--- src/rtl/sysid_verify_ctrl.sv ---
// Reads the two-word system-ID slave (ID, then timestamp), compares both against
// build-time constants and reports the result through a 4-word control/status slave.
module sysid_verify_ctrl #(
  parameter logic [31:0] EXPECTED_ID  = 32'd0,
  parameter logic [31:0] EXPECTED_TS  = 32'd1525092812,
  parameter int unsigned READ_LATENCY = 0,
  parameter bit          AUTO_START   = 1'b1
) (
  input  logic        clock,
  input  logic        reset_n,
  output logic        sid_address,
  input  logic [31:0] sid_readdata,
  input  logic [1:0]  ctl_address,
  input  logic        ctl_read,
  input  logic        ctl_write,
  input  logic [31:0] ctl_writedata,
  output logic [31:0] ctl_readdata,
  output logic        done,
  output logic        id_ok
);

  typedef enum logic [1:0] {
    S_IDLE  = 2'd0,
    S_RD_ID = 2'd1,
    S_RD_TS = 2'd2,
    S_DONE  = 2'd3
  } state_e;

  // With AUTO_START the reset state is already RD_ID, so the first post-reset
  // cycle is the first ID sample cycle.
  localparam state_e     RESET_STATE = AUTO_START ? S_RD_ID : S_IDLE;
  localparam logic [3:0] LAT_LAST    = 4'(READ_LATENCY);

  state_e      state_q;
  logic [3:0]  lat_cnt_q;
  logic        sid_address_q;
  logic [31:0] ctl_readdata_q;
  logic        done_q;
  logic        id_ok_q;
  logic        id_match_q;
  logic        ts_match_q;
  logic [31:0] cap_id_q;
  logic [31:0] cap_ts_q;
  logic [7:0]  run_count_q;

  logic        busy;
  logic        ctl_wr0;
  logic        start_req;
  logic        clr_req;
  logic [31:0] rd_data_d;
  logic        unused_wdata;

  assign busy         = (state_q == S_RD_ID) || (state_q == S_RD_TS);
  assign ctl_wr0      = ctl_write && (ctl_address == 2'd0);
  assign start_req    = ctl_wr0 && ctl_writedata[0];
  assign clr_req      = ctl_wr0 && ctl_writedata[1];
  assign unused_wdata = ^ctl_writedata[31:2];

  // NOTE: every output of a combinational block gets a default first, so no
  // path through the case leaves it unassigned and no latch is inferred.
  always_comb begin
    rd_data_d = '0;
    case (ctl_address)
      2'd0: rd_data_d = {26'b0, id_ok_q, ts_match_q, id_match_q, done_q, busy, 1'b0};
      2'd1: rd_data_d = cap_id_q;
      2'd2: rd_data_d = cap_ts_q;
      2'd3: rd_data_d = {24'b0, run_count_q};
      default: rd_data_d = '0;
    endcase
  end

  always_ff @(posedge clock) begin
    if (!reset_n) begin
      state_q        <= RESET_STATE;
      lat_cnt_q      <= '0;
      sid_address_q  <= 1'b0;
      ctl_readdata_q <= '0;
      done_q         <= 1'b0;
      id_ok_q        <= 1'b0;
      id_match_q     <= 1'b0;
      ts_match_q     <= 1'b0;
      cap_id_q       <= '0;
      cap_ts_q       <= '0;
      run_count_q    <= '0;
    end else begin
      if (ctl_read) begin
        ctl_readdata_q <= rd_data_d;
      end

      // NOTE: non-blocking assignments make the last one in program order win,
      // so the DONE-state set below overrides this software clear.
      if (clr_req) begin
        done_q <= 1'b0;
      end

      case (state_q)
        S_IDLE: begin
          if (start_req) begin
            state_q    <= S_RD_ID;
            lat_cnt_q  <= '0;
            done_q     <= 1'b0;
            id_ok_q    <= 1'b0;
            id_match_q <= 1'b0;
            ts_match_q <= 1'b0;
          end
        end
        S_RD_ID: begin
          if (lat_cnt_q == LAT_LAST) begin
            cap_id_q      <= sid_readdata;
            id_match_q    <= (sid_readdata == EXPECTED_ID);
            lat_cnt_q     <= '0;
            sid_address_q <= 1'b1;
            state_q       <= S_RD_TS;
          end else begin
            lat_cnt_q <= lat_cnt_q + 4'd1;
          end
        end
        S_RD_TS: begin
          if (lat_cnt_q == LAT_LAST) begin
            cap_ts_q      <= sid_readdata;
            ts_match_q    <= (sid_readdata == EXPECTED_TS);
            lat_cnt_q     <= '0;
            sid_address_q <= 1'b0;
            state_q       <= S_DONE;
          end else begin
            lat_cnt_q <= lat_cnt_q + 4'd1;
          end
        end
        S_DONE: begin
          done_q      <= 1'b1;
          id_ok_q     <= id_match_q && ts_match_q;
          run_count_q <= run_count_q + 8'd1;
          state_q     <= S_IDLE;
        end
        default: state_q <= S_IDLE;
      endcase
    end
  end

  assign sid_address  = sid_address_q;
  assign ctl_readdata = ctl_readdata_q;
  assign done         = done_q;
  assign id_ok        = id_ok_q;

endmodule
--- config.mk ---
export PLATFORM = asap7
export DESIGN_NAME = sysid_verify_ctrl
export DESIGN_NICKNAME = d
export VERILOG_FILES = /design/src/rtl/sysid_verify_ctrl.sv
export SDC_FILE = /design/constraint.sdc
export NUM_CORES = 1
export LEC_CHECK = 0
export BUFFER_PORTS_ARGS = -buffer_cell BUFx2_ASAP7_75t_R
export CORE_MARGIN = 0.75
export CORE_UTILIZATION = 40
export CORNER = TC
export DETAILED_ROUTE_END_ITERATION = 7
export GPL_TIMING_DRIVEN = 0
export SLEW_MARGIN = 10
export SYNTH_ARGS = -nofsm -noshare
export SYNTH_HDL_FRONTEND = slang
export SYNTH_SLANG_ARGS = --single-unit
--- constraint.sdc ---
# times in ps, capacitances in fF
create_clock -name clock -period 290 [get_ports clock]
set_clock_uncertainty 20 [all_clocks]
set_input_delay 14.5 -clock clock [delete_from_list [all_inputs] [get_ports clock]]
set_output_delay 14.5 -clock clock [all_outputs]
set_load 1 [all_outputs]
--- asap7_excerpts/config.mk ---
# Excerpt of asap7/config.mk
# The design's config.mk overrides what is set with ?=.
export DONT_USE_CELLS          = *x1p*_ASAP7* *xp*_ASAP7*
export DONT_USE_CELLS          += SDF* ICG*
export PLACE_DENSITY ?= 0.60
export MIN_ROUTING_LAYER       ?= M2
export MIN_CLK_ROUTING_LAYER   ?= M4
export MAX_ROUTING_LAYER       ?= M7
--- asap7_excerpts/tech.lef ---
# Excerpt of asap7/lef/asap7_tech_1x_201209.lef
LAYER M1
  TYPE ROUTING ;
  DIRECTION VERTICAL ;
  PITCH 0.036 ;
  WIDTH 0.018 ;
END M1
LAYER M2
  TYPE ROUTING ;
  DIRECTION HORIZONTAL ;
  WIDTH 0.018 ;
  PITCH 0.045 0.036 ;
END M2
LAYER M3
  TYPE ROUTING ;
  DIRECTION VERTICAL ;
  PITCH 0.036 ;
  WIDTH 0.018 ;
END M3
LAYER M4
  TYPE ROUTING ;
  DIRECTION HORIZONTAL ;
  PITCH 0.048 ;
  WIDTH 0.024 ;
END M4
LAYER M5
  TYPE ROUTING ;
  DIRECTION VERTICAL ;
  PITCH 0.048 ;
  WIDTH 0.024 ;
END M5
LAYER M6
  TYPE ROUTING ;
  DIRECTION HORIZONTAL ;
  PITCH 0.064 ;
  WIDTH 0.032 ;
END M6
LAYER M7
  TYPE ROUTING ;
  DIRECTION VERTICAL ;
  PITCH 0.064 ;
  WIDTH 0.032 ;
  TYPE ROUTING ;
  DIRECTION VERTICAL ;
END M7
# Excerpt of asap7/lef/asap7sc7p5t_28_R_1x_220121a.lef
SITE asap7sc7p5t
  CLASS CORE ;
  SIZE 0.054 BY 0.270 ;
END asap7sc7p5t
--- asap7_excerpts/setRC.tcl ---
# Excerpt of asap7/setRC.tcl
# kohm/um and fF/um, for estimates until the routed wires are extracted.
set_layer_rc -layer M2 -resistance 4.62311E-02 -capacitance 1.84542E-01
set_layer_rc -layer M3 -resistance 3.63251E-02 -capacitance 1.53955E-01
set_layer_rc -layer M4 -resistance 2.03083E-02 -capacitance 1.89434E-01
set_layer_rc -layer M5 -resistance 1.93005E-02 -capacitance 1.71593E-01
set_layer_rc -layer M6 -resistance 1.18619E-02 -capacitance 1.76146E-01
set_layer_rc -layer M7 -resistance 1.25311E-02 -capacitance 1.47030E-01
set_wire_rc -signal -resistance 3.23151E-02 -capacitance 1.73323E-01
set_wire_rc -clock -resistance 5.13971E-02 -capacitance 1.44549E-01
--- asap7_excerpts/cells.lib ---
/* Parts of the Liberty data used for synthesis and timing (excerpt, values as in the source).
   Cells: for some kinds of gate, the type with the most total area after synthesis (run 1). It also
   covers part of the worst setup path after synthesis (run 1). Some of that path's arcs have their
   delay table, with only the index points near the path's slews and loads. Of an arc's conditions,
   only those that set its delay on the path are kept. Further tables are examples, with their first
   few index points only. All files have the units and conditions of the first. Other cells,
   attributes and tables are omitted. */
/* asap7/lib/NLDM/asap7sc7p5t_OA_RVT_TT_nldm_211120.lib.gz */
library (asap7sc7p5t_OA_RVT_TT_nldm_211120) {
  delay_model : table_lookup;
  capacitive_load_unit (1,ff);
  leakage_power_unit : "1pW";
  time_unit : "1ps";
  voltage_unit : "1V";
  input_threshold_pct_fall : 50;
  input_threshold_pct_rise : 50;
  nom_temperature : 25;
  nom_voltage : 0.7;
  output_threshold_pct_fall : 50;
  output_threshold_pct_rise : 50;
  slew_lower_threshold_pct_fall : 10;
  slew_lower_threshold_pct_rise : 10;
  slew_upper_threshold_pct_fall : 90;
  slew_upper_threshold_pct_rise : 90;
  operating_conditions (PVT_0P7V_25C) {
    process : 1;
    temperature : 25;
    voltage : 0.7;
  }
  power_lut_template (power_template_7x7_x1) {
    variable_1 : input_transition_time;
    variable_2 : total_output_net_capacitance;
  }
  cell (OA211x2_ASAP7_75t_R) {
    area : 0.11664;
    leakage_power () {
      value : 158.446;
    }
    pin (Y) {
      direction : output;
      function : "(A1 * B * C) + (A2 * B * C)";
      internal_power () {
        related_pin : "C";
        when : "(!A1 * A2 * B)";
        rise_power (power_template_7x7_x1) {
          index_1 ("5, 10, 20");
          index_2 ("1.44, 2.88");
          values ( \
            "0.182451, 0.188444", \
            "0.18054, 0.186668", \
            "0.179179, 0.184837" \
          );
        }
      }
    }
    pin (A1) {
      direction : input;
      capacitance : 0.488092;
      rise_capacitance : 0.483123;
      fall_capacitance : 0.488092;
    }
    pin (A2) {
      direction : input;
      capacitance : 0.516908;
      rise_capacitance : 0.516651;
      fall_capacitance : 0.516908;
    }
    pin (B) {
      direction : input;
      capacitance : 0.393812;
      rise_capacitance : 0.393812;
      fall_capacitance : 0.387549;
    }
    pin (C) {
      direction : input;
      capacitance : 0.404454;
      rise_capacitance : 0.404454;
      fall_capacitance : 0.395856;
    }
  }
}
/* asap7/lib/NLDM/asap7sc7p5t_SEQ_RVT_TT_nldm_220123.lib */
library (asap7sc7p5t_SEQ_RVT_TT_nldm_220123) {
  lu_table_template (delay_template_7x7) {
    variable_1 : input_net_transition;
    variable_2 : total_output_net_capacitance;
  }
  power_lut_template (passive_power_template_7x1) {
    variable_1 : input_transition_time;
  }
  cell (DFFHQNx1_ASAP7_75t_R) {
    area : 0.2916;
    leakage_power () {
      value : 229.737;
    }
    pin (QN) {
      direction : output;
      function : "IQN";
      timing () {
        related_pin : "CLK";
        timing_sense : non_unate;
        timing_type : rising_edge;
        cell_fall (delay_template_7x7) {
          index_1 ("5, 10");
          index_2 ("1.44, 2.88, 5.76, 11.52");
          values ( \
            "50.6291, 58.9449, 71.3712, 92.0028", \
            "52.3665, 60.6831, 73.1098, 93.7363" \
          );
        }
      }
    }
    pin (CLK) {
      direction : input;
      capacitance : 0.474736;
      rise_capacitance : 0.474467;
      fall_capacitance : 0.474736;
      internal_power () {
        when : "(!D * !QN)";
        fall_power (passive_power_template_7x1) {
          index_1 ("5, 10");
          values ( \
            "0.573837, 0.570405" \
          );
        }
      }
    }
    pin (D) {
      direction : input;
      capacitance : 0.558822;
      rise_capacitance : 0.558822;
      fall_capacitance : 0.555706;
    }
    ff (IQN,IQNN) {
      clocked_on : "CLK";
      next_state : "!D";
    }
  }
}
/* asap7/lib/NLDM/asap7sc7p5t_SIMPLE_RVT_TT_nldm_211120.lib.gz */
library (asap7sc7p5t_SIMPLE_RVT_TT_nldm_211120) {
  lu_table_template (delay_template_7x7_x1) {
    variable_1 : input_net_transition;
    variable_2 : total_output_net_capacitance;
  }
  cell (AND2x4_ASAP7_75t_R) {
    area : 0.1458;
    pin (Y) {
      direction : output;
      function : "(A * B)";
      timing () {
        related_pin : "B";
        timing_sense : positive_unate;
        timing_type : combinational;
        cell_rise (delay_template_7x7_x1) {
          index_1 ("5, 10, 20");
          index_2 ("2.88, 5.76, 11.52");
          values ( \
            "18.6756, 22.2682, 28.5449", \
            "20.1789, 23.7591, 30.0405", \
            "23.3771, 26.9482, 33.2286" \
          );
        }
      }
    }
    pin (A) {
      direction : input;
      capacitance : 1.02282;
      rise_capacitance : 1.02282;
      fall_capacitance : 1.00014;
    }
    pin (B) {
      direction : input;
      capacitance : 0.986417;
      rise_capacitance : 0.98545;
      fall_capacitance : 0.986417;
    }
  }
  cell (NAND2x1_ASAP7_75t_R) {
    area : 0.08748;
    leakage_power () {
      value : 91.2355;
    }
    pin (Y) {
      direction : output;
      function : "(!A) + (!B)";
    }
    pin (A) {
      direction : input;
      capacitance : 0.990183;
      rise_capacitance : 0.990183;
      fall_capacitance : 0.953971;
    }
    pin (B) {
      direction : input;
      capacitance : 0.990331;
      rise_capacitance : 0.988843;
      fall_capacitance : 0.990331;
    }
  }
  cell (OR5x1_ASAP7_75t_R) {
    area : 0.11664;
    pin (Y) {
      direction : output;
      function : "(A) + (B) + (C) + (D) + (E)";
      timing () {
        related_pin : "D";
        timing_sense : positive_unate;
        timing_type : combinational;
        cell_fall (delay_template_7x7_x1) {
          index_1 ("10, 20, 40");
          index_2 ("2.88, 5.76");
          values ( \
            "57.6235, 69.4994", \
            "59.6515, 71.5095", \
            "63.1926, 75.0521" \
          );
        }
      }
      timing () {
        related_pin : "E";
        timing_sense : positive_unate;
        timing_type : combinational;
        cell_fall (delay_template_7x7_x1) {
          index_1 ("10, 20, 40, 80");
          index_2 ("1.44, 2.88");
          values ( \
            "51.051, 58.3369", \
            "52.9409, 60.2208", \
            "56.1852, 63.4548", \
            "61.1164, 68.4875" \
          );
        }
      }
    }
    pin (A) {
      direction : input;
      capacitance : 0.516661;
      rise_capacitance : 0.516661;
      fall_capacitance : 0.515297;
    }
    pin (B) {
      direction : input;
      capacitance : 0.469667;
      rise_capacitance : 0.458156;
      fall_capacitance : 0.469667;
    }
    pin (C) {
      direction : input;
      capacitance : 0.468006;
      rise_capacitance : 0.456165;
      fall_capacitance : 0.468006;
    }
    pin (D) {
      direction : input;
      capacitance : 0.468636;
      rise_capacitance : 0.457041;
      fall_capacitance : 0.468636;
    }
    pin (E) {
      direction : input;
      capacitance : 0.505944;
      rise_capacitance : 0.493509;
      fall_capacitance : 0.505944;
    }
  }
  cell (XOR2x2_ASAP7_75t_R) {
    area : 0.16038;
    pin (Y) {
      direction : output;
      function : "(A * !B) + (!A * B)";
      timing () {
        related_pin : "B";
        timing_sense : negative_unate;
        timing_type : combinational;
        when : "A";
        cell_rise (delay_template_7x7_x1) {
          index_1 ("20, 40");
          index_2 ("1.44, 2.88, 5.76");
          values ( \
            "37.7394, 41.5295, 48.0387", \
            "43.6157, 47.4716, 53.9766" \
          );
        }
      }
    }
    pin (A) {
      direction : input;
      capacitance : 0.920837;
      rise_capacitance : 0.839147;
      fall_capacitance : 0.920837;
    }
    pin (B) {
      direction : input;
      capacitance : 0.972031;
      rise_capacitance : 0.972031;
      fall_capacitance : 0.964337;
    }
  }
}
* After elaboration in Yosys (flattened, before gate mapping)
Index checks and enable logic that the tools add are counted.
Storage, ports and cells: flip-flop bits (word level) 115, input bits 70, output and inout port bits 35, word-level logic and storage cells 66
Operators by class: add/subtract/negate cells 2, equal/unequal tests 10, muxes and demuxes 20, reduce and logical (&&, ||, !) cells 23
Operator list (count):
- one-hot mux 32 bit (4 select lines) | 1
- == test 32 x 31 -> 1 bit, second input constant | 1
- logical NOT 32 bit | 1
- AND reduction 3 bit | 4
- one-hot mux 1 bit (2 select lines) | 5
- nonzero test 2 bit | 5
- adder 8 x 1 -> 8 bit, second input constant | 1
- == test 2 bit, second input constant | 4
- 2-to-1 mux 4 bit | 2
- one-hot mux 2 bit (4 select lines) | 1
- one-hot mux 4 bit (2 select lines) | 1
- AND reduction 2 bit | 4
- 2-to-1 mux 1 bit | 7
- 2-to-1 mux 2 bit | 3
- adder 4 x 1 -> 4 bit, second input constant | 1
- == test 2 x 1 -> 1 bit, second input constant | 2
- logical AND 1 bit | 4
- logical NOT 2 bit | 2
- logical NOT 4 bit | 1
- != test 2 x 1 -> 1 bit, second input constant | 2
- != test 2 bit, second input constant | 1
- OR reduction 2 bit | 1
- logical OR 1 bit | 1

* Depth between registers and ports, before layout
Gate-level depths: netlist (run 1).
depth in word-level cells 6, mapped depth 6, gate-level depth less buffers 4

* Least setup slack after synthesis (run 1)
No wires, ideal clock.
path kind register to register, start point register run_count_q[1], end point register run_count_q[7], setup time 14.9 ps, data arrival time 235.7 ps, data required time 255.1 ps, setup slack 19.4 ps, stages on the path, launching flop included 5, path buffers 0, clock period less this slack 270.6 ps, cell sequence DFFHQNx1 -> OR5x1 -> OR5x1 -> XOR2x2 -> AND2x4
Between the ends: cells in the longest elaborated chain, start to end 1
RTL lines:
- from (decl) | line 44 | logic [7:0] run_count_q;
- from (signal assigned) | line 132 | run_count_q <= run_count_q + 8'd1;
- adder 8 x 1 -> 8 bit | line 132
Every way passes these cells. A chain may end at the register's enable or synchronous reset.

* Worst setup path in the final report (run 1)
start point register lat_cnt_q[0], end point register cap_ts_q[30]
Between the ends: cells in the longest elaborated chain, start to end 2
RTL lines:
- from (decl) | line 35 | logic [3:0] lat_cnt_q;
- from (signal assigned) | line 115 | lat_cnt_q <= lat_cnt_q + 4'd1;
- from (signal assigned) | line 126 | lat_cnt_q <= lat_cnt_q + 4'd1;
- logical NOT 4 bit | line 119 | if (lat_cnt_q == LAT_LAST) begin
- AND reduction 2 bit (no line)
- to (signal assigned) | line 120 | cap_ts_q <= sid_readdata;
- to (decl) | line 43 | logic [31:0] cap_ts_q;
Every way passes these cells.

* Use of the excerpt's cells after synthesis (run 1)
Cells by type:
- DFFHQNx1 | count 115, area 33.534 µm²
- OA211x2 | count 108, area 12.597 µm²
- NAND2x1 | count 79, area 6.911 µm²
- XOR2x2 | count 3, area 0.481 µm²
- OR5x1 | count 4, area 0.467 µm²
- AND2x4 | count 1, area 0.146 µm²
- types not in the excerpt (24) | count 258, area 20.776 µm²
- total | count 568, area 74.912 µm²

* Cell delays on the worst setup path before layout (run 1)
No wires, ideal clock.
Start of the path: path kind register to register, launch clock arrival 0.0 ps
Arc by arc:
- DFFHQNx1 | timing arc CLK -> QN, transitions rise -> fall, slew at the input 0.0 ps, fanout 4, output load 2.88 fF, cell delay 57.2 ps
- OR5x1 | timing arc D -> Y, transitions fall -> fall, slew at the input 35.0 ps, fanout 6, output load 4.08 fF, cell delay 67.3 ps
- OR5x1 | timing arc E -> Y, transitions fall -> fall, slew at the input 39.3 ps, fanout 2, output load 1.51 fF, cell delay 56.4 ps
- XOR2x2 | timing arc B -> Y, transitions fall -> rise, slew at the input 22.3 ps, fanout 1, output load 0.99 fF, cell delay 37.2 ps
- AND2x4 | timing arc B -> Y, transitions rise -> rise, slew at the input 10.8 ps, fanout 1, output load 0.56 fF, cell delay 17.6 ps
At the end point: data arrival time 235.7 ps, data required time 255.1 ps, setup slack 19.4 ps

==> summary.txt, run 1 <==
Run status
  • Result of the run: complete, no violations

Pwr
  • Switching Power: 0.0003206 W
  • Total chip power: 0.001316 W
  • Flop pwr share: 0.407
  • Fraction of power consumed by the clock network: 0.428
  • Internal power consumption: 0.0009955 W
  • Areal power density over the cells: 13150 mW/mm^2
  • Max VDD drop: 5263 uV
  • Cell leakage power: 87.28 nW
  • Combinational share of power: 0.165
  • Switching portion of total power: 0.2436

CTS
  • Clock Latency Late Sink: 83 ps
  • Maximum buffer depth of the clock tree: 2
  • H-tree Lvls: 4
  • Cts bufs inserted: 17
  • Clock tree from TritonCTS: built
  • Clock transition at the registers of the reported paths: 14 ps
  • CTS Root Buffer Type: BUFx4
  • Number of sinks driven by the clock tree: 115

Timing
  • Unrepaired setup endpoints after global routing: false
  • Number of max-slew violations in the final report: 0
  • Ratio of final minimum period to clock period: 0.9761
  • Setup Viol. Count Final: 0
  • Final count of hold timing violations: 0
  • Post-route setup TNS: 0 ps
  • Post-route minimum period: 283.1 ps
  • Max-slew headroom: 0.8071
  • Slew at the pin closest to its max-slew limit: 61.72 ps
  • Worst hold margin: 2.649 ps
  • Max frequency: 3533 MHz
  • Worst Setup Slack, final: 6.937 ps

Worst setup path
  • Critical path class: flip-flop to flip-flop
  • Crit path required time: 339 ps
  • Kind of end point of the critical path: flip-flop
  • Largest fanout on the critical path: 10
  • CP startpoint kind: flip-flop
  • CP arrival: 332 ps

Synth
  • Proportion of register bits with asynchronous set or reset after synthesis: 0
  • Top-count cell post-synth: DFFHQNx1
  • Count of warnings emitted by yosys: 1
  • Most numerous cell types in the synthesized netlist: 115 x DFFHQNx1, 108 x OA211x2, 98 x INVx1
  • Synthesized area per cell: 0.1319 sq um
  • Number of instances in the synthesized netlist: 568
  • Combined area of all synthesized cells: 74.91 sq um
  • Largest cells by area after synthesis: DFFHQNx1 45%, OA211x2 17%, NAND2x1 9.2%, INVx1 5.7%, AO221x1 4.7%
  • Biggest area consumer among synthesized cells: DFFHQNx1
  • Proportion of netlist area held by the largest area contributor: 0.4476
  • Post-Syn Nets: 638
  • Register bit count reported by yosys: 115
  • Primary FF master, synth: DFFHQNx1
  • Distinct cell type count of the synthesized netlist: 30
  • Fraction of the yosys area taken by sequential cells: 0.4476

Global routing
  • Maximum number of pins on one net before global-route repair: 17
  • Overall Global Routing Usage: 0.1006
  • Total global routing overflow: 0
  • Global-route wire length before repair: 2891 um
  • Vias in the first global route: 5975

Routing
  • Vias per inst: 6.758
  • Via count: 6271
  • DRC violations left: 0
  • Routed WL per cell: 2.000 um
  • Antenna violation net count after detailed routing: 0
  • Detailed router's first-iteration violation count: 251
  • Routed wire length: 1856 um
  • Detailed-router iteration count before antenna repair: 4

Cells and area
  • Final antenna diode count: 0
  • Core utilization of the finished layout: 0.5425
  • Area overhead of the layout relative to synthesis: 33.57%
  • Number of nets in the layout: 886
  • Share of cells above drive strength 1: 0.5266
  • Count of filler cells inserted in the layout: 992

Place
  • Worst-case setup slack after placement: 8.954 ps
  • Post-DP HPWL: 1240 um
  • Count of input and output buffers: 72
  • Final Wtd Congestion: 0.5820

Flow run
  • Number of max-cap violations: 0

Die
  • DIE WIDTH: 15.19 um
  • Placement Rows: 50
  • Number of top-level pins: 105
  • Initial Util: 0.4062
  • Vertical die dimension: 15.19 um
  • Die area: 230.6 sq um
  • Core area: 184.4 sq um

Hold path
  • Path type of the worst min-delay path: input pin to flip-flop
==> power groups by stage <==
stage / Sequential, W / Clock (W) / Combinational [W]
3_5_place_dp: 0.000549 / 0 / 0.000177
4_1_cts: 0.000537 / 0.000564 / 0.000215
6_report: 0.000536 / 0.000563 / 0.000217
3_3_place_gp: 0.000549 / 0 / 0.000176
2_1_floorplan: 0.000547 / 0 / 0.000134
5_1_grt: 0.000538 / 0.000582 / 0.000228
==> what timing repair did <==
action / CTS / global route
endpoints found under the setup margin: 0 / 8
hold endpoints to repair: 107 / 1
resized for setup: 0 / 2
hold buffers: 153 / 1
setup buffers: 0 / 3
==> kinds of logic (layout without fill, tap and decap cells) <==
group	Yosys count	count (layout)	share of synthesized area
XOR/XNOR	3	3	0.006423
AO/OA/AOI/OAI	154	154	0.2491
buffers and inverters	143	403	0.1065
AND/OR/NAND/NOR	153	153	0.1903
flip-flops	115	115	0.4476
==> stage by stage <==
step,instances,cell area (sq um)
after floorplan,568,74.91
after global routing,928,100.1
after global placement,740,83.08
final,928,100.1
after CTS,924,99.68
after detailed placement,740,83.08
==> worst paths after layout <==
check                           cells past startpoint        startpoint               to  slack (ps)
worst max register to register                      6      lat_cnt_q[0]     cap_ts_q[30]           7
worst max-delay path                                6      lat_cnt_q[0]     cap_ts_q[30]           7
worst min register to register                      1   ctl_readdata[7]  ctl_readdata[7]          42
worst min-delay path                                5  sid_readdata[28]     cap_id_q[28]           3
==> registers in the layout, summed over array words and instances, names as in the netlist <==
| register | flops |
|---|---|
| state_q | 2 |
| run_count_q | 8 |
| id_match_q | 1 |
| lat_cnt_q | 4 |
| id_ok | 1 |
| cap_id_q | 32 |
| ts_match_q | 1 |
| done | 1 |
| ctl_readdata | 32 |
| sid_address | 1 |
| cap_ts_q | 32 |
==> cell type report <==
cell class                 count  area [sq um]  share of cell area
clock buffer                  26         5.088             0.05085
buffer                        43         3.616             0.03614
inverter                     100         4.403             0.04400
clock inverter                 5        0.3645            0.003643
timing repair buffer         229         16.74              0.1673
sequential                   115         33.53              0.3351
tap                          100         2.916             0.02914
multi-input combinational    310         33.40              0.3338
==> layer usage <==
metal | track usage | vias to the layer above | wire length (um)
M2 | 0.2239 | 3400 | 712
M7 | 0 | - | 0
M4 | 0.02650 | 67 | 157
M6 | 0 | 0 | 0
M3 | 0.2089 | 339 | 936
M1 | - | 2465 | -
M5 | 0.02834 | 0 | 49
==> layout by cell type (no fill, tap or decap), drive strengths merged <==
master and n:
OR2 4, OR4 12, OR5 4, BUF 298, AOI21 1, AO221 24
NOR3 1, NOR2 4, OA211 108, AND3 13, AND4 6, OA21 4
AO21 6, AOI211 4, DFFHQN 115, AO32 1, INV 105, XOR2 3
AND2 10, NAND2 79, OAI21 6, OR3 17, NAND3 3
==> critical path, cell delays in order, from the launching register on <==
cell and delay [ps]:
DFFHQNx1 65, AND4x2 55, NAND3x2 28, BUFx4f 37, NAND2x1 14, OA211x2 27, BUFx2 18
No activity file was read; power rests on OpenSTA's default activity.
==> inputs of run 2 (changes only) <==
==> constraint.sdc (replaced) <==
# times in ps, capacitances in fF
create_clock -name clock -period 290 [get_ports clock]
set_clock_uncertainty 20 [all_clocks]
set_input_delay 29 -clock clock [delete_from_list [all_inputs] [get_ports clock]]
set_output_delay 29 -clock clock [all_outputs]
set_load 1 [all_outputs]
==> run 2 against run 1 <==
- critical endpoint is now run_count_q[7]
- largest cell class unchanged
- largest power group unchanged
- non-clock buffer count down 42
- critical path depth down 2
- global-route usage about the same
- sequential power about the same
==> summary.txt, run 2 (same netlist as run 1, synthesis figures left out) <==
Run status
  • Result of the run: complete, no violations

Place
  • Worst-case setup slack after placement: 8.954 ps (unchanged)
  • Final Wtd Congestion: 0.5820 (unchanged)
  • Post-DP HPWL: 1240 um (unchanged)
  • Count of input and output buffers: 72 (unchanged)

Die
  • DIE WIDTH: 15.19 um (unchanged)
  • Core area: 184.4 sq um (unchanged)
  • Vertical die dimension: 15.19 um (unchanged)
  • Number of top-level pins: 105 (unchanged)
  • Initial Util: 0.4062 (unchanged)
  • Die area: 230.6 sq um (unchanged)
  • Placement Rows: 50 (unchanged)

Global routing
  • Total global routing overflow: 0 (unchanged)
  • Overall Global Routing Usage: 0.1009 (+0.0003063)
  • Maximum number of pins on one net before global-route repair: 17 (unchanged)
  • Vias in the first global route: 5799 (-2.9%)
  • Global-route wire length before repair: 2883 um (-0.28%)

CTS
  • Clock transition at the registers of the reported paths: 14 ps (about the same)
  • Cts bufs inserted: 17 (unchanged)
  • CTS Root Buffer Type: BUFx4
  • Clock tree from TritonCTS: built
  • H-tree Lvls: 4 (unchanged)
  • Maximum buffer depth of the clock tree: 2 (unchanged)
  • Number of sinks driven by the clock tree: 115 (unchanged)
  • Clock Latency Late Sink: 82 ps (about the same)

Pwr
  • Max VDD drop: 5261 uV (about the same)
  • Fraction of power consumed by the clock network: 0.431 (+0.003)
  • Switching Power: 0.0003178 W (-0.87%)
  • Flop pwr share: 0.411 (+0.004)
  • Combinational share of power: 0.158 (-0.007)
  • Internal power consumption: 0.0009867 W (-0.89%)
  • Switching portion of total power: 0.2436 (about the same)
  • Areal power density over the cells: 13450 mW/mm^2 (+2.2%)
  • Total chip power: 0.001305 W (-0.88%)
  • Cell leakage power: 84.14 nW (-3.6%)

Worst setup path
  • Depth of the worst register-to-register path: 4 (-2)
  • Worst reg2reg path endpoint: run_count_q[7]
  • Largest fanout on the critical path: 6 (-4)
  • CP Launch Point: run_count_q[0]
  • Kind of end point of the critical path: flip-flop
  • Crit path capture: run_count_q[7]
  • Crit path required time: 339 ps (about the same)
  • Launching point of the worst reg2reg path: run_count_q[0]
  • CP startpoint kind: flip-flop
  • Setup slack, reg-to-reg: 8 ps (about the same)
  • Critical path class: flip-flop to flip-flop
  • CP arrival: 330 ps (about the same)

Routing
  • Antenna violation net count after detailed routing: 0 (unchanged)
  • M2 wire length: 719 um (+0.98%)
  • Vias per inst: 6.897 (+2.1%)
  • Wire length on M4: 153 um (-2.5%)
  • Routed wire length: 1854 um (-0.11%)
  • Routed WL per cell: 2.093 um (+4.6%)
  • WL M3: 931 um (-0.53%)
  • Via count: 6111 (-2.6%)
  • Detailed router's first-iteration violation count: 207 (-18%)
  • DRC violations left: 0 (unchanged)
  • Detailed-router iteration count before antenna repair: 4 (unchanged)

Timing
  • Final count of hold timing violations: 0 (unchanged)
  • Post-route setup TNS: 0 ps (unchanged)
  • Worst Setup Slack, final: 8.303 ps (+1.366 ps)
  • Ratio of final minimum period to clock period: 0.9714 (-0.004710)
  • Post-route minimum period: 281.7 ps (-1.366 ps)
  • Unrepaired setup endpoints after global routing: false
  • Setup Viol. Count Final: 0 (unchanged)
  • Max frequency: 3550 MHz (+0.48%)
  • Max-slew headroom: 0.8101 (+0.002996)
  • Number of max-slew violations in the final report: 0 (unchanged)
  • Slew at the pin closest to its max-slew limit: 60.77 ps (-0.9588 ps)

Cells and area
  • Core utilization of the finished layout: 0.5259 (-0.01660)
  • Most frequent standard cell in the layout excluding fill and tap cells: BUFx2
  • Final antenna diode count: 0 (unchanged)
  • Count of filler cells inserted in the layout: 993 (+0.10%)
  • Area overhead of the layout relative to synthesis: 29.49%
  • Number of nets in the layout: 844 (-4.7%)
  • Commonest non-fill, non-tap cells in the layout: 212 x BUFx2, 115 x DFFHQNx1, 108 x OA211x2
  • Share of cells above drive strength 1: 0.5013 (-0.02530)

Hold path
  • Path type of the worst min-delay path: input pin to flip-flop

Flow run
  • Number of max-cap violations: 0 (unchanged)
[run 2: layout make-up]
cell class / count / area [sq um] / area share
inverters: 100 / 4.403 / 0.04539
repair buffers: 187 / 13.68 / 0.1410
clock inverters: 5 / 0.3645 / 0.003758
multi-input cells: 310 / 33.40 / 0.3444
plain buffers: 43 / 3.616 / 0.03728
clock buffers: 26 / 5.088 / 0.05246
well taps: 100 / 2.916 / 0.03006
flip-flops and latches: 115 / 33.53 / 0.3457
[run 2: worst min-delay path by stage]
stage	startpoint	endpoint	slack, ps	cells after the start
final	ctl_writedata[1]	done	4	5
after global routing	ctl_writedata[1]	done	2	5
after CTS	ctl_writedata[1]	done	1	5
after detailed placement	ctl_readdata[6]	ctl_readdata[6]	40	1
after global placement	ctl_readdata[7]	ctl_readdata[7]	41	1
after floorplan	sid_readdata[0]	cap_ts_q[0]	28	1
[run 2: stage by stage]
step | std cells | cell area, sq um | hold WS (ps)
2_1_floorplan | 568 | 74.91 | 28.40
3_5_place_dp | 740 | 83.08 | 39.64
3_3_place_gp | 740 | 83.08 | 40.75
6_report | 886 | 97.00 | 4.244
5_1_grt | 886 | 97.00 | 1.993
4_1_cts | 883 | 96.69 | 1.142
[run 2: power groups by stage]
stage | combinational (W) | sequential (W) | clock (W)
after global routing | 0.000216 | 0.000538 | 0.000582
after detailed placement | 0.000177 | 0.000549 | 0
after global placement | 0.000176 | 0.000549 | 0
after CTS | 0.000204 | 0.000537 | 0.000564
after floorplan | 0.000134 | 0.000547 | 0
final | 0.000206 | 0.000536 | 0.000563
[run 2: worst max-delay path, cell delays in order, from the launching register on]
cell,delay [ps]
DFFHQNx1,63
OR5x1,70
OR5x1,59
XOR2x2,38
AND2x4,18
[run 2: layer usage]
| metal | part of all wire | up-vias | track usage |
|---|---|---|---|
| M7 | 0 | - | 0 |
| M2 | 0.39 | 3286 | 0.2276 |
| M1 | - | 2381 | - |
| M3 | 0.50 | 373 | 0.2073 |
| M5 | 0.027 | 0 | 0.02852 |
| M4 | 0.083 | 71 | 0.02616 |
| M6 | 0 | 0 | 0 |
[run 2: repair_timing]
action,4_1_cts,5_1_grt
setup endpoints to repair,0,4
resized for setup,0,2
setup buffers,0,3
hold buffers,112,0
endpoints found under the hold margin,84,0
==> inputs of run 3 (changes only) <==
Settings changed: ABC_AREA set to 1, CTS_BUF_LIST set to BUFx8_ASAP7_75t_R BUFx16f_ASAP7_75t_R, SLEW_MARGIN 10 to 20.
==> run 3 against run 2 <==
- hold slack got worse by 2.8 ps
- via count decreased by 3.5%
- power increased by 18%
- core utilization decreased by 0.62 points
- clock-buffer cell count decreased by 2
- global-route usage decreased by 0.72 points
- non-clock buffer count decreased by 42
- synthesized area increased by 5.4%
- critical endpoint is now id_match_q
- die area increased by 4.9%
- cell count decreased by 1.7%
- critical path type unchanged
- sequential share of layout area decreased by 1.2 points
==> summary.txt, run 3 <==
Synth
  • Post-Syn Nets: 657 (+3.0%)
  • Primary FF master, synth: DFFHQNx1
  • Fraction of the yosys area taken by sequential cells: 0.4247 (-0.02298)
  • Most numerous cell types in the synthesized netlist: 115 x DFFHQNx1, 84 x NAND2x1, 73 x OA21x2
  • Proportion of register bits with asynchronous set or reset after synthesis: 0 (unchanged)
  • Count of warnings emitted by yosys: 1 (unchanged)
  • Proportion of netlist area held by the largest area contributor: 0.4247 (-0.02298)
  • Number of instances in the synthesized netlist: 587 (+3.3%)
  • Largest cells by area after synthesis: DFFHQNx1 42%, OA21x2 9.4%, NAND2x1 9.3%, OA211x2 9.0%, OAI22x1 5.0%
  • Biggest area consumer among synthesized cells: DFFHQNx1
  • Synthesized area per cell: 0.1345 sq um (+2.0%)
  • Distinct cell type count of the synthesized netlist: 31 (+3.3%)
  • Combined area of all synthesized cells: 78.97 sq um (+5.4%)
  • Register bit count reported by yosys: 115 (unchanged)
  • Top-count cell post-synth: DFFHQNx1

Cells and area
  • Area overhead of the layout relative to synthesis: 27.23%
  • Post-route design area: 100.5 sq um (+3.6%)
  • Number of nets in the layout: 827 (-2.0%)
  • Most frequent standard cell in the layout excluding fill and tap cells: BUFx2
  • Final cell count without fillers: 871 (-1.7%)
  • Final antenna diode count: 0 (unchanged)
  • Share of cells above drive strength 1: 0.4928 (-0.008424)
  • Commonest non-fill, non-tap cells in the layout: 171 x BUFx2, 115 x DFFHQNx1, 84 x NAND2x1

Pwr
  • Areal power density over the cells: 15280 mW/mm^2 (+14%)
  • Cell leakage power: 90.06 nW (+7.0%)
  • Max VDD drop: 4476 uV (-15%)

Die
  • Placement Rows: 51 (+2.0%)
  • Vertical die dimension: 15.55 um (+2.4%)
  • Core area: 193.3 sq um (+4.8%)
  • DIE WIDTH: 15.55 um (+2.4%)
  • Die area: 241.8 sq um (+4.9%)
  • Initial Util: 0.4084 (+0.002279)
  • Number of top-level pins: 105 (unchanged)

Worst setup path
  • Crit path max-delay family: simple AND/OR/NAND/NOR gates
  • Largest fanout on the critical path: 10 (+4)
  • CP startpoint kind: flip-flop
  • CP Buf/Inv Count: 2 (+2)
  • Critical Path Max Stage Delay: 73 ps (+3 ps)
  • Critical path class: flip-flop to flip-flop
  • Critical-path cell with the highest stage delay: DFFHQNx1
  • CP arrival: 316 ps (-14 ps)
  • Crit path required time: 331 ps (-7 ps)
  • Kind of end point of the critical path: flip-flop
  • Cell chain of the critical path: NOR2x1 -> NAND2x2 -> BUFx4f -> OAI21x1 -> BUFx2 -> AOI21x1

CTS
  • CTS Root Buffer Type: BUFx8
  • H-tree Lvls: 4 (unchanged)
  • Clock Latency Late Sink: 76 ps (-6 ps)
  • Maximum buffer depth of the clock tree: 2 (unchanged)
  • Clock tree from TritonCTS: built
  • Number of cells upsized or downsized after cts: 0 (unchanged)
  • Clock transition at the registers of the reported paths: 12 ps (-2 ps)
  • Cts bufs inserted: 17 (unchanged)
  • Number of sinks driven by the clock tree: 115 (unchanged)

Place
  • Cell count after placement: 761 (+2.8%)
  • Count of input and output buffers: 72 (unchanged)
  • Post-DP HPWL: 1270 um (+2.4%)
  • Placement-stage cell area: 87.19 sq um (+4.9%)
  • Final Wtd Congestion: 0.5771 (-0.84%)

Global routing
  • GR Util M4: 0.02401 (-0.002142)
  • GR Layer Usage M3: 0.1879 (-0.01939)
  • Overall Global Routing Usage: 0.09370 (-0.007234)
  • Vias in the first global route: 5734 (-1.1%)
  • Total global routing overflow: 0 (unchanged)
  • Peak-usage layer in the global routing report: M2
  • Global routing M2 resource utilization: 0.2170 (-0.01059)
  • Global-route wire length before repair: 2856 um (-0.94%)
  • Maximum number of pins on one net before global-route repair: 17 (unchanged)

Timing
  • Post-route minimum period: 274.9 ps (-6.823 ps)
  • Unrepaired setup endpoints after global routing: false
  • Max frequency: 3638 MHz (+2.5%)
  • Number of max-slew violations in the final report: 0 (unchanged)
  • Ratio of final minimum period to clock period: 0.9478 (-0.02353)
  • Setup Viol. Count Final: 0 (unchanged)
  • Slew at the pin closest to its max-slew limit: 75.44 ps (+14.68 ps)
  • Final count of hold timing violations: 0 (unchanged)
  • Max-slew headroom: 0.7642 (-0.04586)
  • Post-route setup TNS: 0 ps (unchanged)

Routing
  • Routed WL per cell: 2.067 um (-1.2%)
  • DRC violations left: 0 (unchanged)
  • Via count: 5896 (-3.5%)
  • Detailed router's first-iteration violation count: 113 (-45%)
  • Vias per inst: 6.769 (-1.9%)
  • Detailed-router iteration count before antenna repair: 3 (-1)
  • Antenna violation net count after detailed routing: 0 (unchanged)
  • Routed wire length: 1800 um (-2.9%)

Hold path
  • Path type of the worst min-delay path: input pin to flip-flop

Run status
  • Result of the run: complete, no violations

Flow run
  • Number of max-cap violations: 0 (unchanged)
run 3: path summary, 6_finish.rpt:
kind,start,endpoint,slack (ps),depth (start not counted)
worst max-delay path,state_q[0],id_match_q,15,6
worst min-delay path,reset_n,run_count_q[0],1,5
worst max register to register,state_q[0],id_match_q,15,6
worst min register to register,run_count_q[6],run_count_q[6],39,1
run 3: where the power goes:
group | switching, W | internal [W] | total (W)
combinational | 0.000113 | 0.000114 | 0.000226
sequential | 0.0000282 | 0.000529 | 0.000557
clock | 0.000230 | 0.000521 | 0.000751
total | 0.000371 | 0.00116 | 0.00153
run 3: worst min-delay path, delay by kind of cell:
family / cells / cell delay [ps]
buffers and inverters: 3 / 55
and+or+nand+nor: 1 / 8
AOI/OAI and AO/OA: 1 / 17
run 3: layer usage:
| layer | vias to the layer above | wire length [um] |
|---|---|---|
| M7 | - | 0 |
| M6 | 0 | 0 |
| M5 | 0 | 47 |
| M4 | 58 | 121 |
| M3 | 278 | 861 |
| M2 | 3232 | 770 |
| M1 | 2328 | - |
run 3: area by class of cell:
| class | instances | area (sq um) |
|---|---|---|
| Fill cell | 1013 | 92.86 |
| Multi-Input combinational cell | 369 | 38.91 |
| Sequential cell | 115 | 33.53 |
| Timing Repair Buffer | 151 | 11.01 |
| Clock buffer | 24 | 7.115 |
| Buffer | 37 | 3.558 |
| Tap cell | 102 | 2.974 |
| Inverter | 66 | 2.960 |
| Clock inverter | 7 | 0.4082 |
run 3: per-stage QoR:
stage	total power [W]	setup slack [ps]	utilization	hold WS (ps)
6_report	0.001535	15.13	0.5197	1.460
5_1_grt	0.001572	6.129	0.5197	2.050
4_1_cts	0.001542	15.18	0.5193	0.2995
3_5_place_dp	0.0007758	17.23	0.4510	39.89
3_3_place_gp	0.0007741	18.83	0.4510	38.15
2_1_floorplan	0.0007256	36.00	-	22.21
run 3: cells by family after synthesis:
logic type | count (synthesis) | share of synthesized area
flip-flops | 115 | 0.4247
AO/OA/AOI/OAI | 206 | 0.2965
AND/OR/NAND/NOR | 163 | 0.1963
buffers and inverters | 103 | 0.08253
run 3: timing repair:
action,4_1_cts,5_1_grt
setup buffers,0,0
hold buffers,78,1
endpoints found under the setup margin,0,0
endpoints found under the hold margin,76,1
